[config.mk]
export PLATFORM = ihp-sg13g2
export DESIGN_NAME = digit_entry
export DESIGN_NICKNAME = d
export VERILOG_FILES = /design/src/rtl/digit_entry.sv
export SDC_FILE = /design/constraint.sdc
export NUM_CORES = 1
export LEC_CHECK = 0
export BUFFER_PORTS_ARGS = -buffer_cell sg13g2_buf_2
export CORE_ASPECT_RATIO = 1.75
export CORE_MARGIN = 18
export CORE_UTILIZATION = 40
export CTS_CLUSTER_DIAMETER = 120
export DETAILED_ROUTE_END_ITERATION = 10
export HOLD_SLACK_MARGIN = 0.02
export SETUP_SLACK_MARGIN = 0.2
export SLEW_MARGIN = 20
export SYNTH_ARGS = -nofsm -noshare
export SYNTH_HDL_FRONTEND = slang
export SYNTH_SLANG_ARGS = --single-unit
[constraint.sdc]
create_clock -name clk -period 2.4 [get_ports clk]
set_input_delay 0.12 -clock clk [delete_from_list [all_inputs] [get_ports clk]]
set_output_delay 0.12 -clock clk [all_outputs]
set_load 0.02 [all_outputs]
[src/rtl/digit_entry.sv]
// digit_entry: debounces enter/clear buttons, collects PASS_LEN switch digits
// into one packed code and holds it under a valid/ack handshake.
module digit_entry #(
  parameter int DIGIT_W         = 4,
  parameter int PASS_LEN        = 4,
  parameter int MAX_DIGIT       = 9,
  parameter int DEBOUNCE_CYCLES = 500000,
  parameter int TIMEOUT_CYCLES  = 500000000
) (
  input  logic                          clk,
  input  logic                          system_reset,
  input  logic [DIGIT_W-1:0]            digit_in,
  input  logic                          enter_btn,
  input  logic                          clear_btn,
  input  logic                          code_ack,
  output logic [DIGIT_W*PASS_LEN-1:0]   code_out,
  output logic                          code_valid,
  output logic [3:0]                    digit_count,
  output logic                          digit_error,
  output logic                          timeout
);

  localparam int DB_W   = $clog2(DEBOUNCE_CYCLES + 1);
  localparam int TM_W   = $clog2(TIMEOUT_CYCLES + 1);
  localparam int SLOT_W = (PASS_LEN > 1) ? $clog2(PASS_LEN) : 1;
  localparam logic [DB_W-1:0]    DB_LAST  = DB_W'(DEBOUNCE_CYCLES - 1);
  localparam logic [TM_W-1:0]    TM_LAST  = TM_W'(TIMEOUT_CYCLES - 1);
  localparam logic [3:0]         LEN_LAST = 4'(PASS_LEN - 1);
  localparam logic [DIGIT_W-1:0] MAX_D    = DIGIT_W'(MAX_DIGIT);

  typedef enum logic [1:0] {IDLE, COLLECT, FULL} state_t;

  // Button conditioning, index 0 = enter, 1 = clear
  logic [1:0]            w_raw;
  logic [1:0][1:0]       r_bsync;
  logic [1:0]            r_level;
  logic [1:0]            r_level_q;
  logic [1:0][DB_W-1:0]  r_dbcnt;
  logic [1:0]            w_press;

  logic [DIGIT_W-1:0]    r_dsync1;
  logic [DIGIT_W-1:0]    r_dsync2;

  state_t                          r_state;
  logic [PASS_LEN-1:0][DIGIT_W-1:0] r_code;
  logic [3:0]                      r_count;
  logic [TM_W-1:0]                 r_timer;
  logic                            r_valid;
  logic                            r_err;
  logic                            r_to;

  logic                 w_enter;
  logic                 w_clear;
  logic                 w_bad;
  logic [SLOT_W-1:0]    w_slot;

  assign w_raw = {clear_btn, enter_btn};

  // Two-flop synchronizers plus a stability counter per button; the level
  // flips only once the synchronized input has differed for DEBOUNCE_CYCLES.
  always_ff @(posedge clk) begin
    if (system_reset) begin
      r_bsync   <= '0;
      r_level   <= '0;
      r_level_q <= '0;
      r_dbcnt   <= '0;
    end else begin
      for (int b = 0; b < 2; b++) begin
        r_bsync[b]   <= {r_bsync[b][0], w_raw[b]};
        r_level_q[b] <= r_level[b];
        if (r_bsync[b][1] == r_level[b]) begin
          r_dbcnt[b] <= '0;
        end else if (r_dbcnt[b] == DB_LAST) begin
          r_level[b] <= r_bsync[b][1];
          r_dbcnt[b] <= '0;
        end else begin
          r_dbcnt[b] <= r_dbcnt[b] + 1'b1;
        end
      end
    end
  end

  assign w_press = r_level & ~r_level_q;

  // Switch synchronizer; value is taken on the enter press cycle
  always_ff @(posedge clk) begin
    if (system_reset) begin
      r_dsync1 <= '0;
      r_dsync2 <= '0;
    end else begin
      r_dsync1 <= digit_in;
      r_dsync2 <= r_dsync1;
    end
  end

  assign w_enter = w_press[0];
  assign w_clear = w_press[1];
  assign w_bad   = (r_dsync2 > MAX_D);
  assign w_slot  = r_count[SLOT_W-1:0];

  // Entry FSM; clear beats enter, timer runs only in COLLECT
  always_ff @(posedge clk) begin
    if (system_reset) begin
      r_state <= IDLE;
      r_code  <= '0;
      r_count <= '0;
      r_timer <= '0;
      r_valid <= 1'b0;
      r_err   <= 1'b0;
      r_to    <= 1'b0;
    end else begin
      r_err <= 1'b0;
      r_to  <= 1'b0;
      case (r_state)
        IDLE: begin
          r_timer <= '0;
          if (!w_clear && w_enter) begin
            if (w_bad) begin
              r_err <= 1'b1;
            end else begin
              r_code[0] <= r_dsync2;
              r_count   <= 4'd1;
              if (PASS_LEN == 1) begin
                r_state <= FULL;
                r_valid <= 1'b1;
              end else begin
                r_state <= COLLECT;
              end
            end
          end
        end
        COLLECT: begin
          if (w_clear) begin
            r_count <= '0;
            r_timer <= '0;
            r_state <= IDLE;
          end else if (w_enter) begin
            r_timer <= '0;
            if (w_bad) begin
              r_err <= 1'b1;
            end else begin
              r_code[w_slot] <= r_dsync2;
              r_count        <= r_count + 4'd1;
              if (r_count == LEN_LAST) begin
                r_state <= FULL;
                r_valid <= 1'b1;
              end
            end
          end else if (r_timer == TM_LAST) begin
            r_count <= '0;
            r_timer <= '0;
            r_to    <= 1'b1;
            r_state <= IDLE;
          end else begin
            r_timer <= r_timer + 1'b1;
          end
        end
        FULL: begin
          if (code_ack) begin
            r_valid <= 1'b0;
            r_count <= '0;
            r_state <= IDLE;
          end
        end
        default: r_state <= IDLE;
      endcase
    end
  end

  assign code_out    = r_code;
  assign code_valid  = r_valid;
  assign digit_count = r_count;
  assign digit_error = r_err;
  assign timeout     = r_to;

endmodule

; Yosys cells after proc, flatten, opt, wreduce, memory -nomap -nowiden
; Cells that the tools add are included.
[classes]
n_addsub = 4
mul = 0
div_mod_pow = 0
n_lt_le_gt_ge = 3
n_eq_ne = 18
shift = 0
n_mux = 42
bitwise_logic = 7
n_reduce_logical = 17
[ops]
columns = operator, n
row1 = 29-bit 2-to-1 mux, 3
row2 = 29-bit one-hot mux with 2 select lines, 1
row3 = 4-bit 2-to-1 mux, 13
row4 = 19-bit by 1-bit adder with 19-bit output (second input constant), 2
row5 = 19-bit == test (second input constant), 2
row6 = 29-bit by 1-bit adder with 29-bit output (second input constant), 1
row7 = 29-bit == test (second input constant), 1
row8 = 6-bit AND reduction, 4
row9 = 16-bit bitwise mux, 1
row10 = 2-bit 2-to-1 mux, 8
row11 = 2-bit inequality test (second input constant), 7
row12 = 4-bit inequality test (second input constant), 3
row13 = 4-bit one-hot mux with 3 select lines, 1
row14 = 1-bit 2-to-1 mux, 10
row15 = 4-bit demux with 2-bit select, 1
row16 = 4-bit one-hot mux with 2 select lines, 1
row17 = 2-bit one-hot mux with 3 select lines, 1
row18 = 3-bit OR reduction, 2
row19 = 1-bit NOT, 5
row20 = 4-bit by 1-bit adder with 4-bit output (second input constant), 1
row21 = 4-bit by 2-bit == test with 1-bit output (second input constant), 1
row22 = 4-bit greater-than comparator (second input constant), 1
row23 = 1-bit one-hot mux with 2 select lines, 2
row24 = 2-bit AND reduction, 2
row25 = 14 further kinds, 17
[totals]
ff_bits = 108
latchBits = 0
ramBits = 0
mem_bits_ro = 0
input_bits = 9
out_inout_bits = 23
elab_cells = 110
mem_count = 0

; Depth between registers and ports, before layout
; Gate-level depths: netlist (run 1).
[depth]
ltp_word = 9
mapped_depth = 10
mapped_depth_nobuf = 6

; Least setup slack after synthesis (run 1)
; OpenSTA, ideal clock, no wires.
[synth_timing]
kind = register to register
startpoint = reg r_timer[23] (netlist name)
endpoint = reg r_valid (netlist: code_valid)
setup_time_ps = 138
t_arrival_ps = 1180
required_ps = 2262
slack_ps = 1082
path_stages_with_launch = 7
n_path_buf = 0
synth_period_minus_slack_ps = 1318
cell_sequence = dfrbpq_1 -> nand4_1 -> nor4_2 -> nand4_1 -> a221oi_1 -> nand3_1 -> a221oi_1
[synth_lines]
columns = item, line
row1 = end signal: assignment, 108  ; r_valid <= 1'b0;
row2 = end signal: assignment, 125  ; r_valid <= 1'b1;
row3 = end signal: assignment, 146  ; r_valid <= 1'b1;
row4 = end: declaration, 48  ; logic r_valid;

==> run summary, run 1 <==
The post-placement cell area is between 10000 and 15000 µm². The via count of the first global-routing pass is ~4.0k. In this run the power spent charging and discharging nets is between 500 and 600 µW. For this design the ratio of total power to cell area is about 350 nW/µm². The maximum buffer depth of the clock tree came out at 2.

The count of nets left with antenna violations after detail routing is 0. The most frequent cell after synthesis is sg13g2_dfrbpq_1. The number of port buffers came out at 31.

The tool flagged a number of max-cap violations equal to 0. Of the total power, combinational logic draws 0.013. The most used flip-flop cell after synthesis is sg13g2_dfrbpq_1. The count of instances resized after the clock tree is built is 0. Setup repair after global routing left no endpoint under its margin. The biggest fanout along the worst timing path came out at 5.

For this configuration, the core starts out at a cell density of 0.405. The max-slew violation count is 0. The die is around 150 µm wide. The setup TNS after final layout came out at 0 ps. The number of standard cells after synthesis came out at 560.

The core outline area is between 20000 and 25000 µm². The internal power is roughly 3.5 mW. The post-route clock period utilization came out at 0.755.

The run finished, with violations left. The half-perimeter wire length after placement came out at between 10000 and 15000 µm. Compared with the post-synthesis result, the final layout area differs by 19.0%.

The number of antenna diodes in the final layout is 0. Clock tree synthesis selected as its root buffer the cell sg13g2_buf_8. The TritonCTS sink count is 108. The pre-antenna-repair detailed-routing pass consisted of 4 iterations.

The mapped cell area is just under 10000 µm². The time the worst path needs with I/O delays and setup came out at 1810 ps. Data on the critical path arrives at its endpoint at just under 2000 ps.

The number of synthesized register bits came out at around 110. The number of buffers added by the clock tree synthesis step came out at 17. The count of cell types in the netlist is 29. The launching element type of the critical path is a register. The reported leakage power is around 820 nW.

The number of nets in the layout came out at approximately 700. The proportion of power drawn by flip-flops and latches came out at 0.611. The post-detailed-route wirelength per cell came out at ~22 µm. The overall via count from detail_route is ~4k. The flop-to-flop setup slack came out at between 500 and 600 ps. The congestion estimate from routability-driven global placement came to 0.485. Ranked by instance count, the synthesized netlist is headed by 108 x sg13g2_dfrbpq_1, 76 x sg13g2_nor2_1, 35 x sg13g2_a21oi_1. The die footprint is about 37000 µm². The max-fanout violation count was 1. For this run, the top clock speed supported by timing is between 500 and 600 MHz.

The count of H-tree levels built during CTS came out at 4. The path class of the tightest hold or removal check is primary input to register. Of the total power, the clock network draws 0.376. 32 I/O pins were placed.

Of the total power, the share spent switching nets is 0.136. The CTS tree is built. The average via count per standard cell came out at 5.72. The die extent in y came out at between 200 and 250 µm. For this run, the number of Yosys warnings is 1. The largest net degree at the start of global routing came out at 17. The well tap count is 0. Sorting the synthesized cells by area gives the leading types as sg13g2_dfrbpq_1 55%, sg13g2_nor2_1 5.7%, sg13g2_xnor2_1 3.8%. Of the cells placed in the final design, the portion with a size suffix greater than 1 is 0.0756. The final routed wirelength across all metal layers is approximately 16000 µm. The final instance area is between 10000 and 15000 µm². Each instance of the synthesized netlist takes up on average approximately 17 µm². Clock-pin slew was measured on the worst setup and hold paths at about 30 ps.

The synthesized design spends more area on one cell type than any other, namely sg13g2_dfrbpq_1. The first-pass GRT wire length came out at 25800 µm. The worst register-to-register path begins at r_timer[5]$_SDFFE_PP0P_. The number of core rows came out at 54. Headroom to the max-slew limit came out at 0.863. The top-area cell type share of the netlist area is 0.549. The checks that failed: fanout limit. The worst min-delay path startpoint is code_ack. The later-pin clock latency in the skew report came out at around 300 ps. Counting instances, the worst hold path has a depth of 3.

The setup-violating endpoint count in the final report came out at 0. The path depth of the worst reg2reg path came out at 6. The maximum vdd ir drop came out at roughly 6700 µV.

For this block, the initial DRC count from the detailed router was between 300 and 400. For this run, the total global-route usage over all layers was measured as 0.0603. Between clock sinks in the finished design, the worst skew comes to around 3.4 ps. For hold timing, the worst endpoint is code_valid$_SDFFE_PP0P_. The critical path capture point type is a register. The total count of hold-check failures in the final report is 0.

The post-route DRC violation count came out at 0. Of the synthesized area, sequential elements account for 0.549. The capture point of the worst reg-to-reg path is code_valid$_SDFFE_PP0P_. Global routing finished with a remaining overflow of 0.

At the pin with the least slew margin, the transition time is between 300 and 400 ps. The number of antenna violations at the first check in global routing came to 0. The worst path required time came out at 2550 ps. The critical path is of the register to register type.
## power groups by stage
stage               registers (mW)  logic [mW]  clock network [mW]
detailed placement            2.48      0.0427                   0
finish                        2.45      0.0519                1.51
floorplan                     2.47      0.0334                   0
global route                  2.45      0.0603                1.60
CTS                           2.45      0.0496                1.55
global placement              2.48      0.0421                   0
## metrics by stage
| stage | worst slack, ps | util | power [mW] | cells | hold slack (ps) |
|---|---|---|---|---|---|
| after global placement | 665 | 0.444 | 2.52 | 686 | 249 |
| after floorplan | 1080 | - | 2.51 | 667 | 210 |
| final | 587 | 0.482 | 4.01 | 714 | 117 |
| after CTS | 586 | 0.482 | 4.05 | 714 | 108 |
| after detailed placement | 658 | 0.444 | 2.52 | 686 | 249 |
| after global routing | 470 | 0.482 | 4.11 | 714 | 116 |
## cells in the final DEF (no fill, tap or decap), drive strengths merged, types with 3 or more instances in the layout
cell type | Yosys | routed
dfrbpq | 108 | 108
tiehi | 1 | 108
nor2 | 76 | 76
buf | 33 | 69
a21oi | 35 | 35
nand2 | 34 | 34
inv | 27 | 31
o21ai | 29 | 29
nand3 | 26 | 26
and2 | 25 | 25
xnor2 | 25 | 25
nand4 | 24 | 24
xor2 | 22 | 22
nor2b | 20 | 20
nor3 | 16 | 16
nor4 | 16 | 16
mux2 | 13 | 13
nand2b | 9 | 9
dlygate4sd3 | 0 | 7
nand3b | 5 | 5
a221oi | 4 | 4
a22oi | 3 | 3
and3 | 3 | 3
## worst max-delay path, cell delays in order (launching register included)
cell             delay (ps)
sg13g2_dfrbpq_1         220
sg13g2_nand4_1          300
sg13g2_nor4_2           190
sg13g2_nand4_1          290
sg13g2_a221oi_1         360
sg13g2_nand3_1          150
sg13g2_a221oi_1         150
## layout make-up
class | count | area [µm²]
Fill cell | 1382 | 12300
Sequential cell | 108 | 5290
Multi-Input combinational cell | 391 | 3930
Tie cell | 108 | 784
Clock buffer | 17 | 749
Timing Repair Buffer | 59 | 548
Inverter | 27 | 147
Clock inverter | 4 | 21.8
## registers in the layout (all words and copies together), names as in the netlist
register,flops
r_dbcnt,38
r_level,2
digit_count,4
r_dsync2,4
r_timer,29
r_bsync,4
code_valid,1
r_dsync1,4
code_out,16
r_level_q,2
r_state,2
digit_error,1
timeout,1
## kinds of logic (layout without fill, tap and decap cells)
kind of cell	after synthesis	count (layout)	synth area share
buf+inv	60	107	0.0429
mux	13	13	0.0245
other cells	1	108	0.000753
xor+xnor	47	47	0.0708
flops	108	108	0.549
compound gates	71	71	0.0696
simple gates	260	260	0.242
## worst max-delay path by stage
| stage | startpoint | slack (ps) | to |
|---|---|---|---|
| floorplan | r_timer[23]$_SDFFE_PP0P_ | 1080 | code_valid$_SDFFE_PP0P_ |
| global route | r_timer[5]$_SDFFE_PP0P_ | 470 | code_valid$_SDFFE_PP0P_ |
| finish | r_timer[5]$_SDFFE_PP0P_ | 590 | code_valid$_SDFFE_PP0P_ |
| detailed placement | r_timer[5]$_SDFFE_PP0P_ | 660 | code_valid$_SDFFE_PP0P_ |
| global placement | r_timer[14]$_SDFFE_PP0P_ | 670 | code_valid$_SDFFE_PP0P_ |
| CTS | r_timer[5]$_SDFFE_PP0P_ | 590 | code_valid$_SDFFE_PP0P_ |
## routing by layer
metal	vias to the layer above	global-route usage	wire, µm
Metal3	109	0.0719	5340
Metal4	2	0.000497	636
Metal2	1791	0.183	9530
Metal1	2184	-	-
Metal5	-	0	5
## what timing repair did
item                                    in CTS  in global routing
endpoints found under the setup margin       0                  0
hold endpoints to repair                     7                  0
setup buffers                                0                  0
hold buffers                                 7                  0
No activity file was read; power rests on OpenSTA's default activity.
==> run 2, diff against run 1 <==
- clock period: 2.4 -> 1.9 ns (I/O delays scaled with it)
==> run 2 against run 1 <==
Effect of this change:
- the run still ends with fanout limit unresolved
- via count is 0.73% higher
- sequential power rose by 27%
- utilization rose by 0.15 points
- combinational power rose by 24%
- critical path type unchanged
- largest cell class unchanged
==> run summary, run 2 (same netlist as run 1, synthesis figures left out) <==
The worst setup path is captured at a register. The clock-pin slew on the worst setup and hold paths is ~30 ps. The average via count per standard cell is around 5.7.

The total count of hold-check failures in the final report is 0. The path depth of the worst reg2reg path came out at 7. The worst hold path was traced through 3 stages. The HPWL after detailed placement is 11900 µm. The maximum frequency from static timing analysis came out at ~640 MHz.

The initial standard-cell utilization of the core is 0.405. The share of final-layout standard cells stronger than drive strength 1 is 0.0764. The setup TNS after final layout came out at 0 ps. The overall via count from detail_route came out at 4116. The number of flip-flops under the largest register name came out at 38. The congestion estimate from routability-driven global placement came to around 0.49. The post-route clock period utilization came out at 0.824. The time the worst path needs with I/O delays and setup came out at 1570 ps. The power density over cell area is approximately 440 nW/µm². The number of maximum-capacitance constraint violations is 0. For this run, the post-layout net count is between 700 and 800. The count of nets left with antenna violations after detail routing is 0. The floorplan step defined a core boundary enclosing 23800 µm². The number of DRC markers after the initial detailed-route iteration came out at around 280. The first-pass GRT wire length came out at about 25000 µm.

The number of fillers in the final layout came out at around 1.4k. The buffer cell driving the clock tree root is sg13g2_buf_8. The die is roughly 240 µm tall. OpenSTA, run right after detailed placement, puts the worst setup slack at roughly 320 ps.

During placement, the flow inserted port buffers numbering 31. The length of the first detailed-routing pass in iterations came out at 4. The power after layout came out at ~5.1 mW.

In this run the count of I/O pins placed on the die edge is 32. The final reports fail on fanout limit. The post-placement cell area is around 11000 µm².

After layout, the worst setup slack is roughly 330 ps. The final instance area came out at 11500 µm². The later-pin clock latency in the skew report is approximately 300 ps. Headroom to the max-slew limit came out at 0.844. The well tap count came out at 0. The max-fanout violation count was 1.

The flow ran to the end, but the final reports show violations. The number of antenna violations at the first check in global routing came out at 0. The max-slew violation count was 0. The sum of overflow across all layers after global routing came out at 0. The maximum buffer depth of the clock tree is 2. The library cells used most frequently in the layout, excluding fill and tap cells, are 108 x sg13g2_dfrbpq_1, 108 x sg13g2_tiehi, 76 x sg13g2_nor2_1. The count of instances resized after the clock tree is built came out at 0.

The floorplan step set the die width to between 150 and 200 µm. The data arrival time of the worst path came out at 1740 ps. The TritonCTS sink count is around 110.

The tightest min-delay check is of the primary input to register type. Buffers inserted during clock tree synthesis total 17. The via count of the first global-routing pass came out at between 3k and 4k. The worst path required time is about 2100 ps. The number of core rows is 54. The critical path is of the register to register type.

The repair_antennas step left the layout with diodes totalling 0. The count of H-tree levels built during CTS is 4. Setup repair after global routing left no endpoint under its margin. Wires add up to ~15000 µm. The largest net degree at the start of global routing is 17.

For this run, the total global-route usage over all layers was measured as 0.0594. The launching element type of the critical path is a register. The post-route DRC violation count is 0. The setup-violating endpoint count in the final report is 0. The worst-margin pin slew is roughly 390 ps. The post-detailed-route wirelength per cell is roughly 21 µm. The area overhead of the layout relative to synthesis is 19.4%. TritonCTS built the clock tree.

The maximum vdd ir drop is 5710 µV. The die covers around 37000 µm². Ranked by flip-flop count, first place goes to r_dbcnt. The reported leakage power is between 800 and 900 nW. On the final layout, the worst clock skew is 6.50 ps.

The biggest fanout along the worst timing path came out at 8.
-- run 2: stage by stage --
step | util | std cells | hold slack (ps)
after floorplan | - | 667 | 185
after global placement | 0.446 | 690 | 249
after detailed placement | 0.446 | 690 | 250
after CTS | 0.482 | 717 | 81.4
after global routing | 0.483 | 720 | 78.3
final | 0.483 | 720 | 102
-- run 2: final timing paths --
path,from,end,slack [ps]
worst max-delay path,r_timer[23]$_SDFFE_PP0P_,r_timer[23]$_SDFFE_PP0P_,330
worst min-delay path,code_ack,code_valid$_SDFFE_PP0P_,100
worst max register to register,r_timer[23]$_SDFFE_PP0P_,r_timer[23]$_SDFFE_PP0P_,330
worst min register to register,r_bsync[2]$_SDFF_PP0_,r_bsync[3]$_SDFF_PP0_,260
-- run 2: power breakdown --
part / total [mW] / internal [mW] / switching (mW)
clock: 1.91 / 1.27 / 0.638
sequential: 3.10 / 3.09 / 0.00643
combinational: 0.0644 / 0.0211 / 0.0432
-- run 2: area by class of cell --
class / instances / area, µm² / area share
Multi-Input combinational cell: 391 / 3930 / 0.341
Clock inverter: 4 / 21.8 / 0.00189
Sequential cell: 108 / 5290 / 0.460
Clock buffer: 17 / 749 / 0.0651
Tie cell: 108 / 784 / 0.0681
Inverter: 27 / 147 / 0.0128
Timing Repair Buffer: 65 / 584 / 0.0508
-- run 2: repair_timing --
item / 4_1_cts / 5_1_grt
endpoints found under the setup margin: 0 / 5
hold buffers: 6 / 0
setup buffers: 0 / 3
hold endpoints to repair: 6 / 0
-- run 2: critical path, cell delays in order, from the launching register on --
cell	delay (ps)
sg13g2_dfrbpq_1	230
sg13g2_nand4_1	210
sg13g2_nor4_2	230
sg13g2_and4_1	250
sg13g2_nor2_1	160
sg13g2_buf_1	180
sg13g2_a21oi_1	100
sg13g2_a21oi_1	70
-- run 2: per-layer routing --
metal	vias to the layer above	track usage	routed length, µm
Metal1	2191	-	-
Metal2	1811	0.178	9330
Metal3	111	0.0725	5340
Metal4	3	0.000497	596
Metal5	-	0	30
==> run 3, diff against run 2 <==
- clock period: 1.9 -> 1.4 ns (I/O delays scaled with it)
==> run 3 against run 2 <==
Effect of this change:
- the run ends with fanout limit, setup timing unresolved
- global-route usage rose by 0.44 points
- cell count increased by 15%
- cell area up 12%
- maximum frequency is 6.9% higher
- register-to-register slack got worse by 400 ps
- routed wire length grew 17%
- non-clock buffer count increased by 101
- via count rose by 9.7%
- critical path type unchanged
- largest power group unchanged
- highest routed layer is now Metal4
==> run summary, run 3 (same netlist as run 1, synthesis figures left out) <==
The max-fanout violation count was 1. Setup repair after global routing could not meet its margin everywhere. Buffers inserted during clock tree synthesis total 17. The final routed wirelength across all metal layers came out at 18000 µm.

The floorplan step defined a die boundary enclosing ~37000 µm². Power spread over the standard cell area amounts to around 540 nW/µm². The initial utilization of the core area, before any placement, comes to 0.405.

The most common library cell in the layout ignoring fill and taps is sg13g2_tiehi. The die extent in y came out at 241 µm. The worst-margin pin slew is ~320 ps.

The amount of wire on Metal3 after detailed routing came out at approximately 6000 µm. The well tap count came out at 0. The detailed-routed wire length on Metal4 is about 1200 µm. The critical path's top delay family is simple AND/OR/NAND/NOR gates. Dividing the final minimum period by the clock period gives 1.05. The utilization after layout came out at 0.542. The total count of hold-check failures in the final report is 0. The post-placement cell area is about 11000 µm². The setup-violating endpoint count in the final report came out at 3. The share of final-layout standard cells stronger than drive strength 1 is 0.207.

For the finished layout, the period the worst path requires is roughly 1500 ps. The checks that failed: fanout limit, setup timing. The max-slew violation count came out at 0. TritonCTS built the clock tree. The first-pass GRT wire length is 27300 µm. The min-delay analysis places its worst path in the category primary input to register. The tightest hold path in the finished design has a slack of a little under 70 ps. The detailed-routing wirelength on Metal2 is ~11000 µm. The register with the most flip-flops in the layout has 38 of them.

At the worst endpoint, the required time is between 1500 and 2000 ps. On the final layout, the worst clock skew is approximately 6.2 ps. The reported leakage power is 752 nW. The library cells used most frequently in the layout, excluding fill and tap cells, are 108 x sg13g2_tiehi, 99 x sg13g2_buf_1, 80 x sg13g2_dfrbpq_1. The number of antenna violations at the first check in global routing came out at 0.

After detailed routing, the average wire length per cell comes to ~22 µm. The flow ran to the end, but the final reports show violations. The highest cell delay on the worst timing path is between 200 and 300 ps. The length of the first detailed-routing pass in iterations came out at 4. The weighted congestion reported at the end of routability-driven placement is 0.505. For this run, design rule violations remaining after detail routing come to 0.

The half-perimeter wire length after placement came out at approximately 13000 µm. The overall via count from detail_route came out at ~4.5k. On the critical path, the stage with the largest delay is an instance of sg13g2_nor4_1. Across the run, the number of max-cap violations was 0. The area overhead of the layout relative to synthesis is 33.9%.

For this run, the total global-route usage over all layers was measured as 0.0639. The final instance area came out at 12900 µm². The count of H-tree levels built during CTS came out at 4. The number of core rows came out at 54. The signal on the critical path passes through nand2b_1, nor4_1, nand4_1, a221oi_1, buf_2, a21oi_1, nor3_1. STA classifies the critical path endpoint as a register.

The setup TNS after final layout is -121 ps. After detailed routing, no signal wire sits above Metal4. For this design, the sink count on the clock tree is 108. The biggest fanout along the worst timing path came out at 4. The data arrival time of the worst path is between 1500 and 2000 ps. No sink is reached through more buffers than the 2 on the longest clock path. Setup slack on the critical path of the routed design comes to -63.7 ps. The number of nets in the layout is between 800 and 900. The largest net degree at the start of global routing is 17. Input and output buffers added on the ports amount to 31. After detailed routing, the number of vias per cell comes to about 5.4. The startpoint of the most critical setup path is r_timer[17]$_SDFFE_PP0P_. The launching element type of the critical path is a register.

The maximum frequency from static timing analysis is between 600 and 700 MHz. The width of the chip is 153 µm. The headroom to the max-slew limit came out at 0.872. The later-pin clock latency in the skew report came out at around 290 ps. The buffer cell driving the clock tree root is sg13g2_buf_8. The number of top-level design ports is 32. The setup path with the least slack is of type register to register. In this run the most critical hold path is launched from code_ack. The detailed router finished its first iteration with 268 violations. The startpoint identified for the worst register-to-register timing path is r_timer[17]$_SDFFE_PP0P_.

After clock tree synthesis, the clock-pin slew on the worst setup and hold paths is roughly 30 ps. The sum of overflow across all layers after global routing came out at 0. The number of antenna diodes in the final layout is 0. The via count of the first global-routing pass was around 4.3k. The core outline area came out at roughly 24000 µm².

r_dbcnt holds more flip-flops than any other register. In this run the remaining antenna-violating nets after routing total 0. The power after layout came out at approximately 7.0 mW. The worst path buffer plus inverter count is 1. The number of fillers in the final layout is between 1k and 1.5k. The maximum vdd ir drop came out at ~9000 µV.
run 3: cell types whose count changed in the layout (fill, tap and decap cells not counted), sizes merged:
cell	change
dlygate4sd3	+1
buf	+109
run 3: cell type report:
cell class                 instances  area, µm²  area share
inverter                          27        149      0.0115
sequential                       108       5340       0.414
clock buffer                      26        815      0.0631
timing repair buffer             166       1590       0.123
clock inverter                     4       21.8     0.00169
multi-input combinational        391       4200       0.326
tie                              108        784      0.0607
run 3: final timing paths:
path	end	slack (ps)	depth (start not counted)
setup / recovery	r_state[1]$_SDFFE_PP0P_	-60	7
hold / removal	code_valid$_SDFFE_PP0P_	70	3
setup reg to reg	r_state[1]$_SDFFE_PP0P_	-60	7
hold reg to reg	r_bsync[3]$_SDFF_PP0_	260	1
run 3: through the flow:
step	setup WS, ps	cells
finish	-63.7	830
global route	-158	830
CTS	5.09	792
detailed placement	2.58	734
global placement	37.0	734
floorplan	114	667
run 3: timing repair:
action	CTS	global route
resized for setup	11	89
hold buffers	7	0
endpoints found under the setup margin	73	79
endpoints found under the hold margin	7	0
setup buffers	21	38
pin swaps	16	58
run 3: worst register-to-register path: stages (launching register included):
cell             delay (ps)
sg13g2_dfrbpq_1         200
sg13g2_nand2b_1         120
sg13g2_nor4_1           260
sg13g2_nand4_1          240
sg13g2_a221oi_1         230
sg13g2_buf_2            140
sg13g2_a21oi_1           60
sg13g2_nor3_1            90
run 3: power breakdown:
group          total (mW)  internal (mW)  switching [mW]
clock network        2.68           1.79           0.886
logic               0.101         0.0354          0.0656
registers            4.21           4.20         0.00754
total                6.98           6.02           0.959
run 3: per-layer routing:
layer | vias up | global-route usage
Metal5 | - | 0
Metal4 | 0 | 0.00186
Metal2 | 1957 | 0.189
Metal3 | 161 | 0.0787
Metal1 | 2397 | -
